`src/rtl/nrzi_decoder.sv`:
```
// NRZI receive decoder: line symbols -> unstuffed data bits, EOP detection, line error flags.
// Latency: one cycle; every output is registered, reflecting the symbol sampled at the previous edge.
// Backpressure: none; one symbol per clk at line rate, and bits are offered once on bit_valid.
//
// Ports:
//   clk        one line symbol sampled per rising edge
//   rst_L      asynchronous active-low reset; abandons any packet in flight silently
//   line_in    J=2'b10, K=2'b01, SE0=2'b00, SE1=2'b11 (illegal)
//   bit_out    decoded, unstuffed data bit, qualified by bit_valid
//   bit_valid  bit_out carries a data bit this cycle
//   rx_active  high from packet start until a clean EOP or error recovery completes
//   rx_done    one-cycle pulse on a clean EOP
//   rx_error   one-cycle pulse when a line error is detected
//   err_code   0 none, 1 stuff error, 2 bad EOP, 3 SE1; held until the next packet start
module nrzi_decoder #(
    parameter int STUFF_LEN = 6,
    parameter int MAX_SE0   = 3
) (
    input  logic       clk,
    input  logic       rst_L,
    input  logic [1:0] line_in,
    output logic       bit_out,
    output logic       bit_valid,
    output logic       rx_active,
    output logic       rx_done,
    output logic       rx_error,
    output logic [1:0] err_code
);

    localparam int OW = $clog2(STUFF_LEN + 1);
    localparam int SW = $clog2(MAX_SE0 + 1);

    localparam logic [1:0] SYM_J   = 2'b10;
    localparam logic [1:0] SYM_K   = 2'b01;
    localparam logic [1:0] SYM_SE0 = 2'b00;
    localparam logic [1:0] SYM_SE1 = 2'b11;

    localparam logic [1:0] ERR_NONE  = 2'd0;
    localparam logic [1:0] ERR_STUFF = 2'd1;
    localparam logic [1:0] ERR_EOP   = 2'd2;
    localparam logic [1:0] ERR_SE1   = 2'd3;

    // S_ERR_SE0 remembers that an SE0 has been seen while recovering, so the
    // following J ends recovery.
    typedef enum logic [2:0] {
        S_IDLE,
        S_RECV,
        S_EOP,
        S_ERR,
        S_ERR_SE0
    } state_t;

    state_t          state, state_nxt;
    logic [1:0]      prev_sym, prev_sym_nxt;
    logic [OW-1:0]   ones_cnt, ones_cnt_nxt;
    logic [SW-1:0]   se0_cnt, se0_cnt_nxt;

    logic            bit_nxt, valid_nxt, active_nxt, done_nxt, error_nxt;
    logic [1:0]      code_nxt;

    logic            is_j, is_k, is_se0, is_se1, is_jk;
    logic            dbit, stuff_full, se0_at_max, se0_enough;

    assign is_j       = (line_in == SYM_J);
    assign is_k       = (line_in == SYM_K);
    assign is_se0     = (line_in == SYM_SE0);
    assign is_se1     = (line_in == SYM_SE1);
    assign is_jk      = is_j | is_k;
    // No level change decodes to 1, a J/K transition decodes to 0.
    assign dbit       = (line_in == prev_sym);
    assign stuff_full = (int'(ones_cnt) == STUFF_LEN);
    assign se0_at_max = (int'(se0_cnt) >= MAX_SE0);
    assign se0_enough = (int'(se0_cnt) >= 2);

    // ---------------- state register ----------------
    always_ff @(posedge clk or negedge rst_L) begin
        if (!rst_L) begin
            state <= S_IDLE;
        end else begin
            state <= state_nxt;
        end
    end

    // ---------------- next-state logic ----------------
    always_comb begin
        state_nxt = state;
        unique case (state)
            S_IDLE: begin
                if (is_k) state_nxt = S_RECV;
            end
            S_RECV: begin
                // The data bit is judged before any SE0, so a stuff violation
                // on the last bit wins over the EOP that follows it.
                if (is_jk) begin
                    if (stuff_full && dbit) state_nxt = S_ERR;
                end else if (is_se0) begin
                    state_nxt = S_EOP;
                end else begin
                    state_nxt = S_ERR;
                end
            end
            S_EOP: begin
                if (is_se0) begin
                    if (se0_at_max) state_nxt = S_ERR;
                end else if (is_j && se0_enough) begin
                    state_nxt = S_IDLE;
                end else begin
                    state_nxt = S_ERR;
                end
            end
            S_ERR: begin
                if (is_se0) state_nxt = S_ERR_SE0;
            end
            S_ERR_SE0: begin
                if (is_j)        state_nxt = S_IDLE;
                else if (!is_se0) state_nxt = S_ERR;
            end
            default: state_nxt = S_IDLE;
        endcase
    end

    // ---------------- output / datapath logic ----------------
    always_comb begin
        bit_nxt      = 1'b0;
        valid_nxt    = 1'b0;
        done_nxt     = 1'b0;
        error_nxt    = 1'b0;
        code_nxt     = err_code;
        active_nxt   = rx_active;
        prev_sym_nxt = is_jk ? line_in : prev_sym;
        ones_cnt_nxt = ones_cnt;
        se0_cnt_nxt  = se0_cnt;

        unique case (state)
            S_IDLE: begin
                active_nxt = 1'b0;
                if (is_k) begin
                    // Idle line is J, so the first K is always a decoded 0.
                    bit_nxt      = 1'b0;
                    valid_nxt    = 1'b1;
                    ones_cnt_nxt = '0;
                    code_nxt     = ERR_NONE;
                    active_nxt   = 1'b1;
                end
            end
            S_RECV: begin
                if (is_jk) begin
                    if (stuff_full) begin
                        if (dbit) begin
                            error_nxt = 1'b1;
                            code_nxt  = ERR_STUFF;
                        end else begin
                            ones_cnt_nxt = '0;   // stuffed 0 is dropped
                        end
                    end else begin
                        bit_nxt      = dbit;
                        valid_nxt    = 1'b1;
                        ones_cnt_nxt = dbit ? ones_cnt + OW'(1) : '0;
                    end
                end else if (is_se0) begin
                    // A pending stuff bit at this point is legal; the count is
                    // simply abandoned.
                    se0_cnt_nxt = SW'(1);
                end else begin
                    error_nxt = 1'b1;
                    code_nxt  = ERR_SE1;
                end
            end
            S_EOP: begin
                if (is_se0) begin
                    if (se0_at_max) begin
                        error_nxt = 1'b1;
                        code_nxt  = ERR_EOP;
                    end else begin
                        se0_cnt_nxt = se0_cnt + SW'(1);
                    end
                end else if (is_j && se0_enough) begin
                    done_nxt   = 1'b1;
                    active_nxt = 1'b0;
                end else begin
                    error_nxt = 1'b1;
                    code_nxt  = is_se1 ? ERR_SE1 : ERR_EOP;
                end
            end
            S_ERR: begin
                // Recovery: hold rx_active, emit nothing until SE0 then J.
            end
            S_ERR_SE0: begin
                if (is_j) active_nxt = 1'b0;
            end
            default: begin
                active_nxt = 1'b0;
            end
        endcase
    end

    // ---------------- registered outputs and datapath ----------------
    always_ff @(posedge clk or negedge rst_L) begin
        if (!rst_L) begin
            prev_sym  <= SYM_J;
            ones_cnt  <= '0;
            se0_cnt   <= '0;
            bit_out   <= 1'b0;
            bit_valid <= 1'b0;
            rx_active <= 1'b0;
            rx_done   <= 1'b0;
            rx_error  <= 1'b0;
            err_code  <= ERR_NONE;
        end else begin
            prev_sym  <= prev_sym_nxt;
            ones_cnt  <= ones_cnt_nxt;
            se0_cnt   <= se0_cnt_nxt;
            bit_out   <= bit_nxt;
            bit_valid <= valid_nxt;
            rx_active <= active_nxt;
            rx_done   <= done_nxt;
            rx_error  <= error_nxt;
            err_code  <= code_nxt;
        end
    end

endmodule

```
`config.mk`:
```
export PLATFORM = ihp-sg13g2
export DESIGN_NAME = nrzi_decoder
export DESIGN_NICKNAME = d
export VERILOG_FILES = /design/src/rtl/nrzi_decoder.sv
export SDC_FILE = /design/constraint.sdc
export NUM_CORES = 1
export LEC_CHECK = 0
export BUFFER_PORTS_ARGS = -buffer_cell sg13g2_buf_2
export CELL_PAD_IN_SITES_DETAIL_PLACEMENT = 0
export CELL_PAD_IN_SITES_GLOBAL_PLACEMENT = 1
export CORE_MARGIN = 20
export CORE_UTILIZATION = 41
export DETAILED_ROUTE_END_ITERATION = 8
export PLACE_DENSITY_LB_ADDON = 0.1
export SKIP_LAST_GASP = 1
export SYNTH_ARGS = -nofsm -noshare
export SYNTH_HDL_FRONTEND = slang
export SYNTH_SLANG_ARGS = --single-unit
```
`constraint.sdc`:
```
create_clock -name clk -period 1.05 [get_ports clk]
set_input_delay 0.105 -clock clk [delete_from_list [all_inputs] [get_ports clk]]
set_output_delay 0.105 -clock clk [all_outputs]
set_load 0.01 [all_outputs]
```
### After elaboration in Yosys (flattened, before gate mapping)

Cells that the tools add are included.
Widths: inputs -> output; s select.

| operators by class | value |
|---|---|
| add/sub/neg operators | 2 |
| $lt $le $gt $ge | 2 |
| equal/unequal tests | 27 |
| muxes and demuxes | 54 |
| bitwise operators | 2 |
| reduce and logical (&&, ||, !) cells | 13 |

Operators with widths:

| operator | number |
|---|---|
| $mux 3 | 13 |
| $mux 2 | 13 |
| $ne 3x3->1 const B | 8 |
| $mux 1 | 21 |
| $ne 2x2->1 const B | 10 |
| $pmux 3 s5 | 1 |
| $reduce_and 5->1 | 2 |
| $eq 3x2->1 const B | 3 |
| $reduce_and 4->1 | 2 |
| $reduce_and 7->1 | 1 |
| $pmux 2 s3 | 1 |
| $pmux 3 s2 | 1 |
| $eq 2x2->1 const B | 2 |
| $ge 2x2->1 const B | 2 |
| $pmux 1 s2 | 2 |
| $pmux 1 s4 | 1 |
| $pmux 2 s2 | 1 |
| $reduce_bool 2->1 | 2 |
| $add 3x1->3 const B | 1 |
| $eq 3x1->1 const B | 1 |
| $eq 3x3->1 const B | 1 |
| $logic_not 3->1 | 1 |
| $reduce_bool 3->1 | 1 |
| $add 2x1->2 const B | 1 |
| 7 further kinds | 8 |

| word-level totals | value |
|---|---|
| bits in registers | 17 |
| input bits | 4 |
| output and inout bits | 7 |

### Longest topological paths before layout

Gate-level depths: netlist of run 1.

| depth | value |
|---|---|
| word-level depth | 5 |
| gate-level depth with buffers | 6 |
| mapped depth without buffers | 5 |

### Worst setup path before layout of run 1

No wires, ideal clock.

| timing path | value |
|---|---|
| path kind | reg2reg |
| from | register ones_cnt[0] |
| to | register err_code[0] |
| arrival time | 869 ps |
| slack | 63 ps |
| stages on the path, launching flop included | 6 |
| period minus slack after synthesis | 987 ps |
| cell sequence | dfrbpq_1 nand3b_1 or3_1 a22oi_1 nand3_1 mux2_1 |

| on the way | value |
|---|---|
| word-level cells in the longest chain between the ends | 3 |

Ends and longest elaborated chain:

| element | line | RTL |
|---|---|---|
| from (decl) | 55 | `logic [OW-1:0] ones_cnt, ones_cnt_nxt;` |
| from (signal assigned) | 211 | `ones_cnt <= ones_cnt_nxt;` |
| $eq 3x2->1 | 71 | `assign stuff_full = (int'(ones_cnt) == STUFF_LEN);` |
| $ne 3x3->1 (no source line) | n/a |  |
| $reduce_and 7->1 (no source line) | n/a |  |
| to (signal assigned) | 218 | `err_code <= code_nxt;` |
| to (decl) | 27 | `output logic [1:0] err_code` |

No other way between the ends.
A chain may end at the register's enable or synchronous reset.

### Final worst setup path of run 1

| timing path | value |
|---|---|
| from | register ones_cnt[0] |
| to | register err_code[1] |

Same word-level chain as after synthesis.

==> impl_metrics.json, run 1 <==
{
  "port_buffers": 10,
  "num-nets-final": 169,
  "whs_ps": 124,
  "slowest_stage": "dfrbpq_1",
  "clk_pin_slew_ps": 50,
  "slew_viol_final": 0,
  "worstPathRequired_ps": 1120,
  "grt_start_max_net_pins": 9,
  "tightest_slew_ps": 211,
  "end_kind": "register",
  "rsz0062_at_grt": "true",
  "min_path_type": "primary input to async pin",
  "drt_iter0_markers": 90,
  "yosysSeqAreaShare_pct": 45.5,
  "max_cap_viol_count": 0,
  "synthToLayoutAreaGrowth_pct": 20.9,
  "h-tree-depth": 2,
  "finalSetupTns_ps": 0,
  "die_y_um": 107,
  "combinationalPowerShare_pct": 39.3,
  "dieArea_um2": 11400,
  "pwr-share-clk_pct": 10.6,
  "synth.cell_area_um2": 1830,
  "fin_crit_ps": 1030,
  "r2r_cells": 5,
  "ys_seq_elements": 17,
  "synth_nets": 124,
  "timing.final.crit_share_pct": 98.1,
  "swShare_pct": 30.0,
  "cts_tree": "built",
  "p_leak_nw": 119,
  "antennaDiodeCount": 0,
  "grt_overflow": 0,
  "drcViolationCount": 0,
  "drt_wl_total_um": 3400,
  "first_pass_iters": 4,
  "netlist_top_cells_count": "17 x dfrbpq_1, 13 x nand2_1, 13 x o21ai_1, 10 x nor2_1, 9 x a21oi_1",
  "synth_cell_types": 25,
  "dp_hpwl_um": 2560,
  "dp_cells": 150,
  "vias": 979,
  "clk_latency_ps": 200,
  "maxSlewHeadroom_pct": 91.6,
  "taps": 0,
  "core_um2": 4010,
  "cts_buffers": 5,
  "yosysWarnings": 1,
  "r2r_slack_ps": 20,
  "internal_power_w": 0.00173,
  "top_level_ports": 11,
  "wl_per_cell_um": 20.5,
  "gp_congestion": 0.458,
  "ys.flop_type": "dfrbpq_1",
  "track_usage_pct": 4.59,
  "drv_fanout": 0,
  "outcome": "finished clean",
  "synth_top_area_share_pct": 45.5,
  "finalPower_w": 0.00248,
  "cts_sinks": 17,
  "clk_path_buf_depth": 2,
  "start_util_pct": 45.7,
  "holdBufCountCts": 0,
  "antenna_found_initial": 0,
  "crit_type": "register to register",
  "irDropWorstVdd_v": 0.0117,
  "powerDensity_nw_per_um2": 1120,
  "slowest_delay_ps": 180,
  "yosysMostFrequentCell": "dfrbpq_1",
  "cp-start-kind": "register",
  "hold_violations": 0,
  "path_max_fanout": 3,
  "synthTopCellsByArea": "dfrbpq_1 46%, o21ai_1 6.4%, nand2_1 5.2%, a22oi_1 4.7%, a21oi_1 4.5%",
  "crit_path_cell_trace": "nand3b_1, or3_1, a22oi_1, nand3_1, mux2_1",
  "r2r-start": "ones_cnt[0]$_DFFE_PN0P_",
  "crit_path_end": "err_code[1]$_DFFE_PN0P_",
  "startpoint": "ones_cnt[0]$_DFFE_PN0P_",
  "setup_viol": 0,
  "rows": 16,
  "max_freq_mhz": 971,
  "p_sw_w": 0.000743,
  "seqPwrFrac_pct": 50.1,
  "synth_area_per_cell_um2": 15.2,
  "cts_root_buffer": "buf_2",
  "fp.dieW_um": 107,
  "r2r_end": "err_code[1]$_DFFE_PN0P_",
  "grt_pass1_vias": 987,
  "worstPathArrival_ps": 1100,
  "fin_cells": 166,
  "drive_gt1_share_pct": 16.9,
  "routed_via_density": 5.90,
  "clock_skew_ps": 17.3,
  "grt_pass1_wl_um": 5670,
  "syn_inst": 120,
  "ant_nets": 0,
  "yosysTopAreaCell": "dfrbpq_1"
}
flip-flops by register name, indices dropped and copies added (netlist names):
name	count
rx_done	1
bit_valid	1
se0_cnt	2
rx_active	1
rx_error	1
bit_out	1
prev_sym	2
err_code	2
ones_cnt	3
state	3
worst min-delay path by stage:
stage,start,endpoint,slack (ps),depth (start not counted)
finish,rst_L,ones_cnt[0]$_DFFE_PN0P_,120,1
global route,rst_L,ones_cnt[0]$_DFFE_PN0P_,110,1
CTS,rst_L,ones_cnt[0]$_DFFE_PN0P_,120,1
detailed placement,rx_active$_DFFE_PN0P_,rx_active$_DFFE_PN0P_,290,2
global placement,rx_active$_DFFE_PN0P_,rx_active$_DFFE_PN0P_,290,2
floorplan,rst_L,bit_out$_DFF_PN0_,200,0
power groups by stage:
stage / clock, W / combinational (W) / sequential [W]
CTS: 0.000269 / 0.000896 / 0.00123
global route: 0.000296 / 0.00109 / 0.00126
global placement: 0 / 0.000891 / 0.00124
floorplan: 0 / 0.000592 / 0.00123
finish: 0.000261 / 0.000974 / 0.00124
detailed placement: 0 / 0.000887 / 0.00125
critical path: cells and delay by family, from the launching register on:
kind	cells	cell delay, ps
AOI/OAI and AO/OA	1	100
muxes	1	170
and+or+nand+nor	3	460
DFF	1	180
layout make-up:
| class | count | area [um2] |
|---|---|---|
| repair buffers | 43 | 367 |
| fillers | 249 | 1790 |
| clock inverters | 3 | 16.3 |
| inverters | 8 | 49.0 |
| multi-input cells | 90 | 896 |
| flip-flops and latches | 17 | 838 |
| clock buffers | 5 | 45.4 |
cells in the final DEF, fill, tap and decap left out, drive strengths merged:
cell type,n
a22oi,8
nor2,11
nand2b,3
nand2,13
or2,2
dfrbpq,17
nor2b,3
nand3b,2
mux2,4
a21oi,9
o21ai,13
buf,48
a221oi,1
a21o,4
or3,2
xor2,2
nand3,3
and2,3
nand4,1
inv,11
xnor2,2
nor3,4
layer usage:
| metal | track usage [%] | vias to the layer above | wire length, um |
|---|---|---|---|
| Metal1 | - | 517 | - |
| Metal2 | 11.4 | 450 | 1790 |
| Metal3 | 7.41 | 10 | 1570 |
| Metal4 | 0 | 2 | 35 |
| Metal5 | 0 | - | 4 |
timing repair:
action                                  4_1_cts  5_1_grt
setup buffers                                 4        5
endpoints found under the setup margin        1        9
gates resized for setup                       1        7
pin swaps                                     2        5
hold endpoints to repair                      0        0
metrics by stage:
stage,utilization (%),worst slack [ps],area [um2]
6_report,55.2,20.3,2210
5_1_grt,55.2,-63.1,2210
4_1_cts,53.8,1.60,2150
3_5_place_dp,51.4,15.6,2060
3_3_place_gp,51.4,-11.3,2060
2_1_floorplan,-,63.1,1830
cell families (layout without fill, tap and decap cells):
logic type / Yosys count / in the layout / share of synthesized area [%]
AND/OR/NAND/NOR: 47 / 47 / 22.2
AO/OA/AOI/OAI: 35 / 35 / 19.2
flip-flops: 17 / 17 / 45.5
buffers and inverters: 13 / 59 / 5.85
XOR/XNOR: 4 / 4 / 3.18
multiplexers: 4 / 4 / 3.97
No activity file was read; power rests on OpenSTA's default activity.
==> run 2, diff against run 1 <==
CORE_ASPECT_RATIO = 1.2   (was unset)
CORE_UTILIZATION = 30   (was 41)
==> run 2 against run 1 <==
Against the previous run: final cell count shrank 2.4%; design area shrank 0.33%; utilization down 16 points; clock-buffer cell count is the same; sequential share of layout area rose by 0.12 points; non-clock buffer count shrank 4; die area up 22%; flip-flop and latch count stayed put; wire length grew 4.7%; critical path depth stayed put; via count fell by 4.0%; combinational power shrank 1%; largest power group unchanged; highest routed layer is now Metal4.
==> impl_metrics.json, run 2 (synthesis gave the netlist of run 1 again) <==
{
  "drt_wl_total_um": 3560,
  "fin_ws_ps": 10.3,
  "worstPathRequired_ps": 1120,
  "whs_ps": 120,
  "clock_skew_ps": 4.61,
  "irDropWorstVdd_v": 0.0128,
  "vias": 940,
  "finalSetupTns_ps": 0,
  "ant_nets": 0,
  "dp_cells": 151,
  "dieArea_um2": 14000,
  "h-tree-depth": 2,
  "clk_pin_slew_ps": 40,
  "hold_violations": 0,
  "metal2_length_um": 1910,
  "routed_via_density": 5.80,
  "drt_iter0_markers": 33,
  "clk_latency_ps": 190,
  "drive_gt1_share_pct": 16.7,
  "drcViolationCount": 0,
  "p_sw_w": 0.000733,
  "antenna_found_initial": 0,
  "timing.final.crit_share_pct": 99.0,
  "internal_power_w": 0.00180,
  "r2r_end": "err_code[0]$_DFFE_PN0P_",
  "cts_buffers": 5,
  "setup_viol": 0,
  "die_y_um": 126,
  "port_buffers": 10,
  "track_usage_pct": 3.80,
  "placed_cell_area_um2": 2060,
  "grt_pass1_wl_um": 5790,
  "rsz0062_at_grt": "true",
  "maxSlewHeadroom_pct": 91.3,
  "combinationalPowerShare_pct": 37.9,
  "end_kind": "register",
  "slew_viol_final": 0,
  "drv_fanout": 0,
  "powerDensity_nw_per_um2": 1150,
  "top_level_ports": 11,
  "tightest_slew_ps": 219,
  "fp.dieW_um": 111,
  "synthToLayoutAreaGrowth_pct": 20.5,
  "cts_tree": "built",
  "gp_congestion": 0.468,
  "fin_crit_ps": 1040,
  "r2r_cells": 5,
  "path_max_fanout": 3,
  "antennaDiodeCount": 0,
  "grt_start_max_net_pins": 9,
  "seqPwrFrac_pct": 48.5,
  "clk_path_buf_depth": 2,
  "final_common_cell": "buf_1",
  "pwr-share-clk_pct": 13.6,
  "fin_cells": 162,
  "swShare_pct": 28.9,
  "cp-start-kind": "register",
  "stdcell_area_um2": 2200,
  "taps": 0,
  "r2r-start": "ones_cnt[0]$_DFFE_PN0P_",
  "worstPathArrival_ps": 1110,
  "min_path_type": "primary input to async pin",
  "wl_metal4_um": 144,
  "cts_sinks": 17,
  "rows": 21,
  "max_cap_viol_count": 0,
  "p_leak_nw": 223,
  "dp_hpwl_um": 2800,
  "outcome": "finished clean",
  "reg.largest.list": "ones_cnt: 3 flops, state: 3 flops",
  "max_freq_mhz": 962,
  "start_util_pct": 32.4,
  "first_pass_iters": 4,
  "num-nets-final": 165,
  "metal3_wirelength_um": 1510,
  "pre_cts_slack_ps": 24.4,
  "wl_per_cell_um": 22.0,
  "r2r_slack_ps": 10,
  "grt_pass1_vias": 943,
  "crit_type": "register to register",
  "cts_root_buffer": "buf_4",
  "fillerInstances": 373,
  "layout_common_cells": "26 x buf_1, 14 x dfrbpq_1, 13 x o21ai_1, 12 x nand2_1, 11 x buf_2",
  "core_um2": 5640,
  "grt_overflow": 0
}
## run 2: cell count changes in the layout (fill, tap and decap cells not counted)
cell,before,now
buf_2,17,11
buf_4,0,5
buf_1,29,26
inv_2,0,1
inv_4,1,0
nand2_1,13,12
nand2_2,0,1
nor2_1,9,10
nor2_2,2,1
## run 2: repair_timing
action | CTS | global route
hold buffers | 0 | 0
setup buffers | 0 | 4
setup endpoints to repair | 0 | 6
gates resized for setup | 0 | 6
## run 2: how the worst max path moves through the flow
| stage | startpoint | end | slack (ps) | cells past startpoint |
|---|---|---|---|---|
| global placement | state[2]$_DFFE_PN0P_ | ones_cnt[1]$_DFFE_PN0P_ | 30 | 4 |
| finish | ones_cnt[0]$_DFFE_PN0P_ | err_code[0]$_DFFE_PN0P_ | 10 | 5 |
| detailed placement | ones_cnt[0]$_DFFE_PN0P_ | err_code[0]$_DFFE_PN0P_ | 20 | 5 |
| CTS | ones_cnt[0]$_DFFE_PN0P_ | err_code[0]$_DFFE_PN0P_ | 4 | 5 |
| global route | ones_cnt[0]$_DFFE_PN0P_ | err_code[0]$_DFFE_PN0P_ | -40 | 5 |
| floorplan | ones_cnt[0]$_DFFE_PN0P_ | err_code[0]$_DFFE_PN0P_ | 60 | 5 |
## run 2: power by group through the flow
stage	Combinational (W)	Sequential, W	Clock (W)
after detailed placement	0.000916	0.00123	0
after global placement	0.000924	0.00123	0
after floorplan	0.000592	0.00123	0
final	0.000960	0.00123	0.000345
after CTS	0.000921	0.00122	0.000360
after global routing	0.00107	0.00124	0.000388
## run 2: cell type report
cell class	instances	area [um2]	area share, %
Clock buffer	5	72.6	3.29
Inverter	8	45.4	2.06
Sequential cell	17	838	38.0
Clock inverter	3	16.3	0.741
Timing Repair Buffer	39	336	15.2
Multi-Input combinational cell	90	896	40.7
## run 2: routing by layer
| layer | vias up | global-route usage [%] | share of wire [%] |
|---|---|---|---|
| Metal5 | - | 0 | 0 |
| Metal4 | 0 | 0 | 4.0 |
| Metal3 | 19 | 5.80 | 42 |
| Metal2 | 407 | 9.93 | 53 |
| Metal1 | 514 | - | - |
## run 2: metrics by stage
| stage | total power [W] | util, % |
|---|---|---|
| after floorplan | 0.00183 | - |
| after global placement | 0.00215 | 36.6 |
| after detailed placement | 0.00215 | 36.6 |
| after CTS | 0.00250 | 38.2 |
| after global routing | 0.00270 | 39.1 |
| final | 0.00253 | 39.1 |
## run 2: worst max-delay path, stage by stage (launching register included)
cell and delay (ps):
dfrbpq_1 180, nand3b_1 140, or3_1 170, a22oi_1 110, nand3_1 160, mux2_1 160
==> run 3, diff against run 2 <==
--- a/config.mk
+++ b/config.mk
@@ -15,4 +15,5 @@
 export PLACE_DENSITY_LB_ADDON = 0.1
 export SKIP_LAST_GASP = 1
+export SLEW_MARGIN = 20
 export SYNTH_ARGS = -nofsm -noshare
 export SYNTH_HDL_FRONTEND = slang
==> constraint.sdc (replaced) <==
create_clock -name clk -period 1.05 [get_ports clk]
set_input_delay 0 -clock clk [delete_from_list [all_inputs] [get_ports clk]]
set_output_delay 0 -clock clk [all_outputs]
set_load 0.01 [all_outputs]
==> run 3 against run 2 <==
Against the previous run: the run now ends with negative setup slack unresolved; combinational power shrank 2.9%; utilization shrank 0.48 points; sequential power is essentially flat; first-iteration DRC count grew 110%; critical path depth is the same; sequential share of layout area grew 0.31 points; register-to-register slack lost 30 ps; final cell count shrank 0.62%; wire length is essentially flat; non-clock buffer count shrank 1; largest cell class unchanged; largest power group unchanged.
==> impl_metrics.json, run 3 (synthesis gave the netlist of run 1 again) <==
{
  "drv_fanout": 0,
  "timing.final.crit_share_pct": 101,
  "grt_start_max_net_pins": 9,
  "setup_viol": 2,
  "outcome": "complete, but fails checks",
  "first_pass_iters": 4,
  "irDropWorstVdd_v": 0.00443,
  "gp_congestion": 0.466,
  "end_kind": "register",
  "clk_latency_ps": 190,
  "fin_cells": 161,
  "dp_cells": 150,
  "routed_via_density": 5.99,
  "max_cap_viol_count": 0,
  "start_util_pct": 32.4,
  "drcViolationCount": 0,
  "drt_iter0_markers": 68,
  "h-tree-depth": 2,
  "holdBufCountCts": 0,
  "cts_root_buffer": "buf_4",
  "rsz0062_at_grt": "true",
  "synthToLayoutAreaGrowth_pct": 19.0,
  "fillerInstances": 377,
  "fp.dieW_um": 111,
  "antenna_found_initial": 0,
  "hold_violations": 0,
  "core_um2": 5640,
  "fin_crit_ps": 1060,
  "drt_wl_total_um": 3560,
  "vias": 964,
  "reg.largest.list": "ones_cnt: 3 flops, state: 3 flops",
  "grt_pass1_vias": 977,
  "cts_tree": "built",
  "violations": "negative setup slack",
  "antennaDiodeCount": 0,
  "layout_common_cells": "22 x buf_1, 16 x dfrbpq_1, 15 x buf_2, 13 x o21ai_1, 11 x nand2_1",
  "worstPathArrival_ps": 1130,
  "taps": 0,
  "r2r_slack_ps": -10,
  "regArea_um2": 835,
  "powerDensity_nw_per_um2": 1150,
  "num-nets-final": 164,
  "crit_path_cell_trace": "nand3b_1, or3_1, a22oi_1, nand3_1, mux2_1",
  "cts_buffers": 5,
  "dp_hpwl_um": 2810,
  "pre_cts_slack_ps": -26.8,
  "multiInputGateArea_um2": 898,
  "clk_pin_slew_ps": 40,
  "top_level_ports": 11,
  "worstPathRequired_ps": 1120,
  "path_max_fanout": 3,
  "final_common_cell": "buf_1",
  "slowest_delay_ps": 180,
  "fin_ws_ps": -14.9,
  "ant_nets": 0,
  "cts_sinks": 17,
  "slowest_stage": "dfrbpq_1",
  "crit_type": "register to register",
  "track_usage_pct": 3.81,
  "clk_path_buf_depth": 2,
  "rows": 21,
  "port_buffers": 10,
  "grt_pass1_wl_um": 5800,
  "fin_util_pct": 38.6,
  "die_y_um": 126,
  "slew_viol_final": 0,
  "max_freq_mhz": 939,
  "wl_per_cell_um": 22.1,
  "dieArea_um2": 14000,
  "drive_gt1_share_pct": 18.0,
  "p_leak_nw": 223,
  "grt_overflow": 0,
  "clock_skew_ps": 5.88,
  "maxSlewHeadroom_pct": 91.8,
  "tightest_slew_ps": 206,
  "min_path_type": "primary input to async pin",
  "cp-start-kind": "register"
}
[run 3: changes by cell type in the layout (fill, tap and decap cells not counted)]
cell,previous run,this run
nor2b_1,2,3
buf_2,11,15
and2_1,3,2
and2_2,0,1
buf_8,2,0
dfrbpq_2,3,1
buf_1,26,22
nand2_2,1,2
nand2_1,12,11
nor2b_2,1,0
dfrbpq_1,14,16
buf_4,5,6
[run 3: power by group]
group	internal (W)	switching (W)
Clock	0.000184	0.000167
Combinational	0.000441	0.000492
Sequential	0.00114	0.0000765
[run 3: what timing repair did]
action                                 CTS  global route
resized for setup                        0             8
pin swaps                                0             7
endpoints found under the hold margin    0             0
gates cloned                             0             0
setup buffers                            1             4
setup endpoints to repair                2             8
[run 3: per-layer routing]
layer	up-vias	track usage (%)	wire (um)
Metal5	-	0	0
Metal3	39	6.13	1560
Metal2	412	9.31	1800
Metal1	513	-	-
Metal4	0	0.241	194
[run 3: metrics by stage]
step	cell area, um2	setup TNS, ps	hold WS, ps	total power (W)
2_1_floorplan	1830	0	97.0	0.00183
3_3_place_gp	2040	0	213	0.00212
3_5_place_dp	2040	-50.7	214	0.00212
4_1_cts	2140	-109	13.0	0.00248
5_1_grt	2180	-339	12.5	0.00266
6_report	2180	-29.0	16.6	0.00250
[run 3: layout make-up]
type                       instances  share of cell area, %
inverter                           8                   2.08
timing repair buffer              38                   14.2
clock inverter                     3                  0.750
multi-input combinational         90                   41.3
sequential                        17                   38.3
clock buffer                       5                   3.33
[run 3: final timing paths]
path / startpoint / endpoint / cells past startpoint
worst min-delay path: rst_L / state[1]$_DFFE_PN0P_ / 1
min in group clk: line_in[1] / prev_sym[0]$_DFFE_PN0P_ / 2
worst max-delay path: ones_cnt[0]$_DFFE_PN0P_ / err_code[0]$_DFFE_PN0P_ / 5
worst min register to register: rx_active$_DFFE_PN0P_ / rx_active$_DFFE_PN0P_ / 2
max in group asynchronous: rst_L / ones_cnt[2]$_DFFE_PN0P_ / 2
worst max register to register: ones_cnt[0]$_DFFE_PN0P_ / err_code[0]$_DFFE_PN0P_ / 5
[run 3: worst max-delay path: cells and delay by family, from the launching register on]
kind / cells / cell delay, ps
AO/OA/AOI/OAI: 1 / 100
AND/OR/NAND/NOR: 3 / 500
flip-flops: 1 / 180
multiplexers: 1 / 160
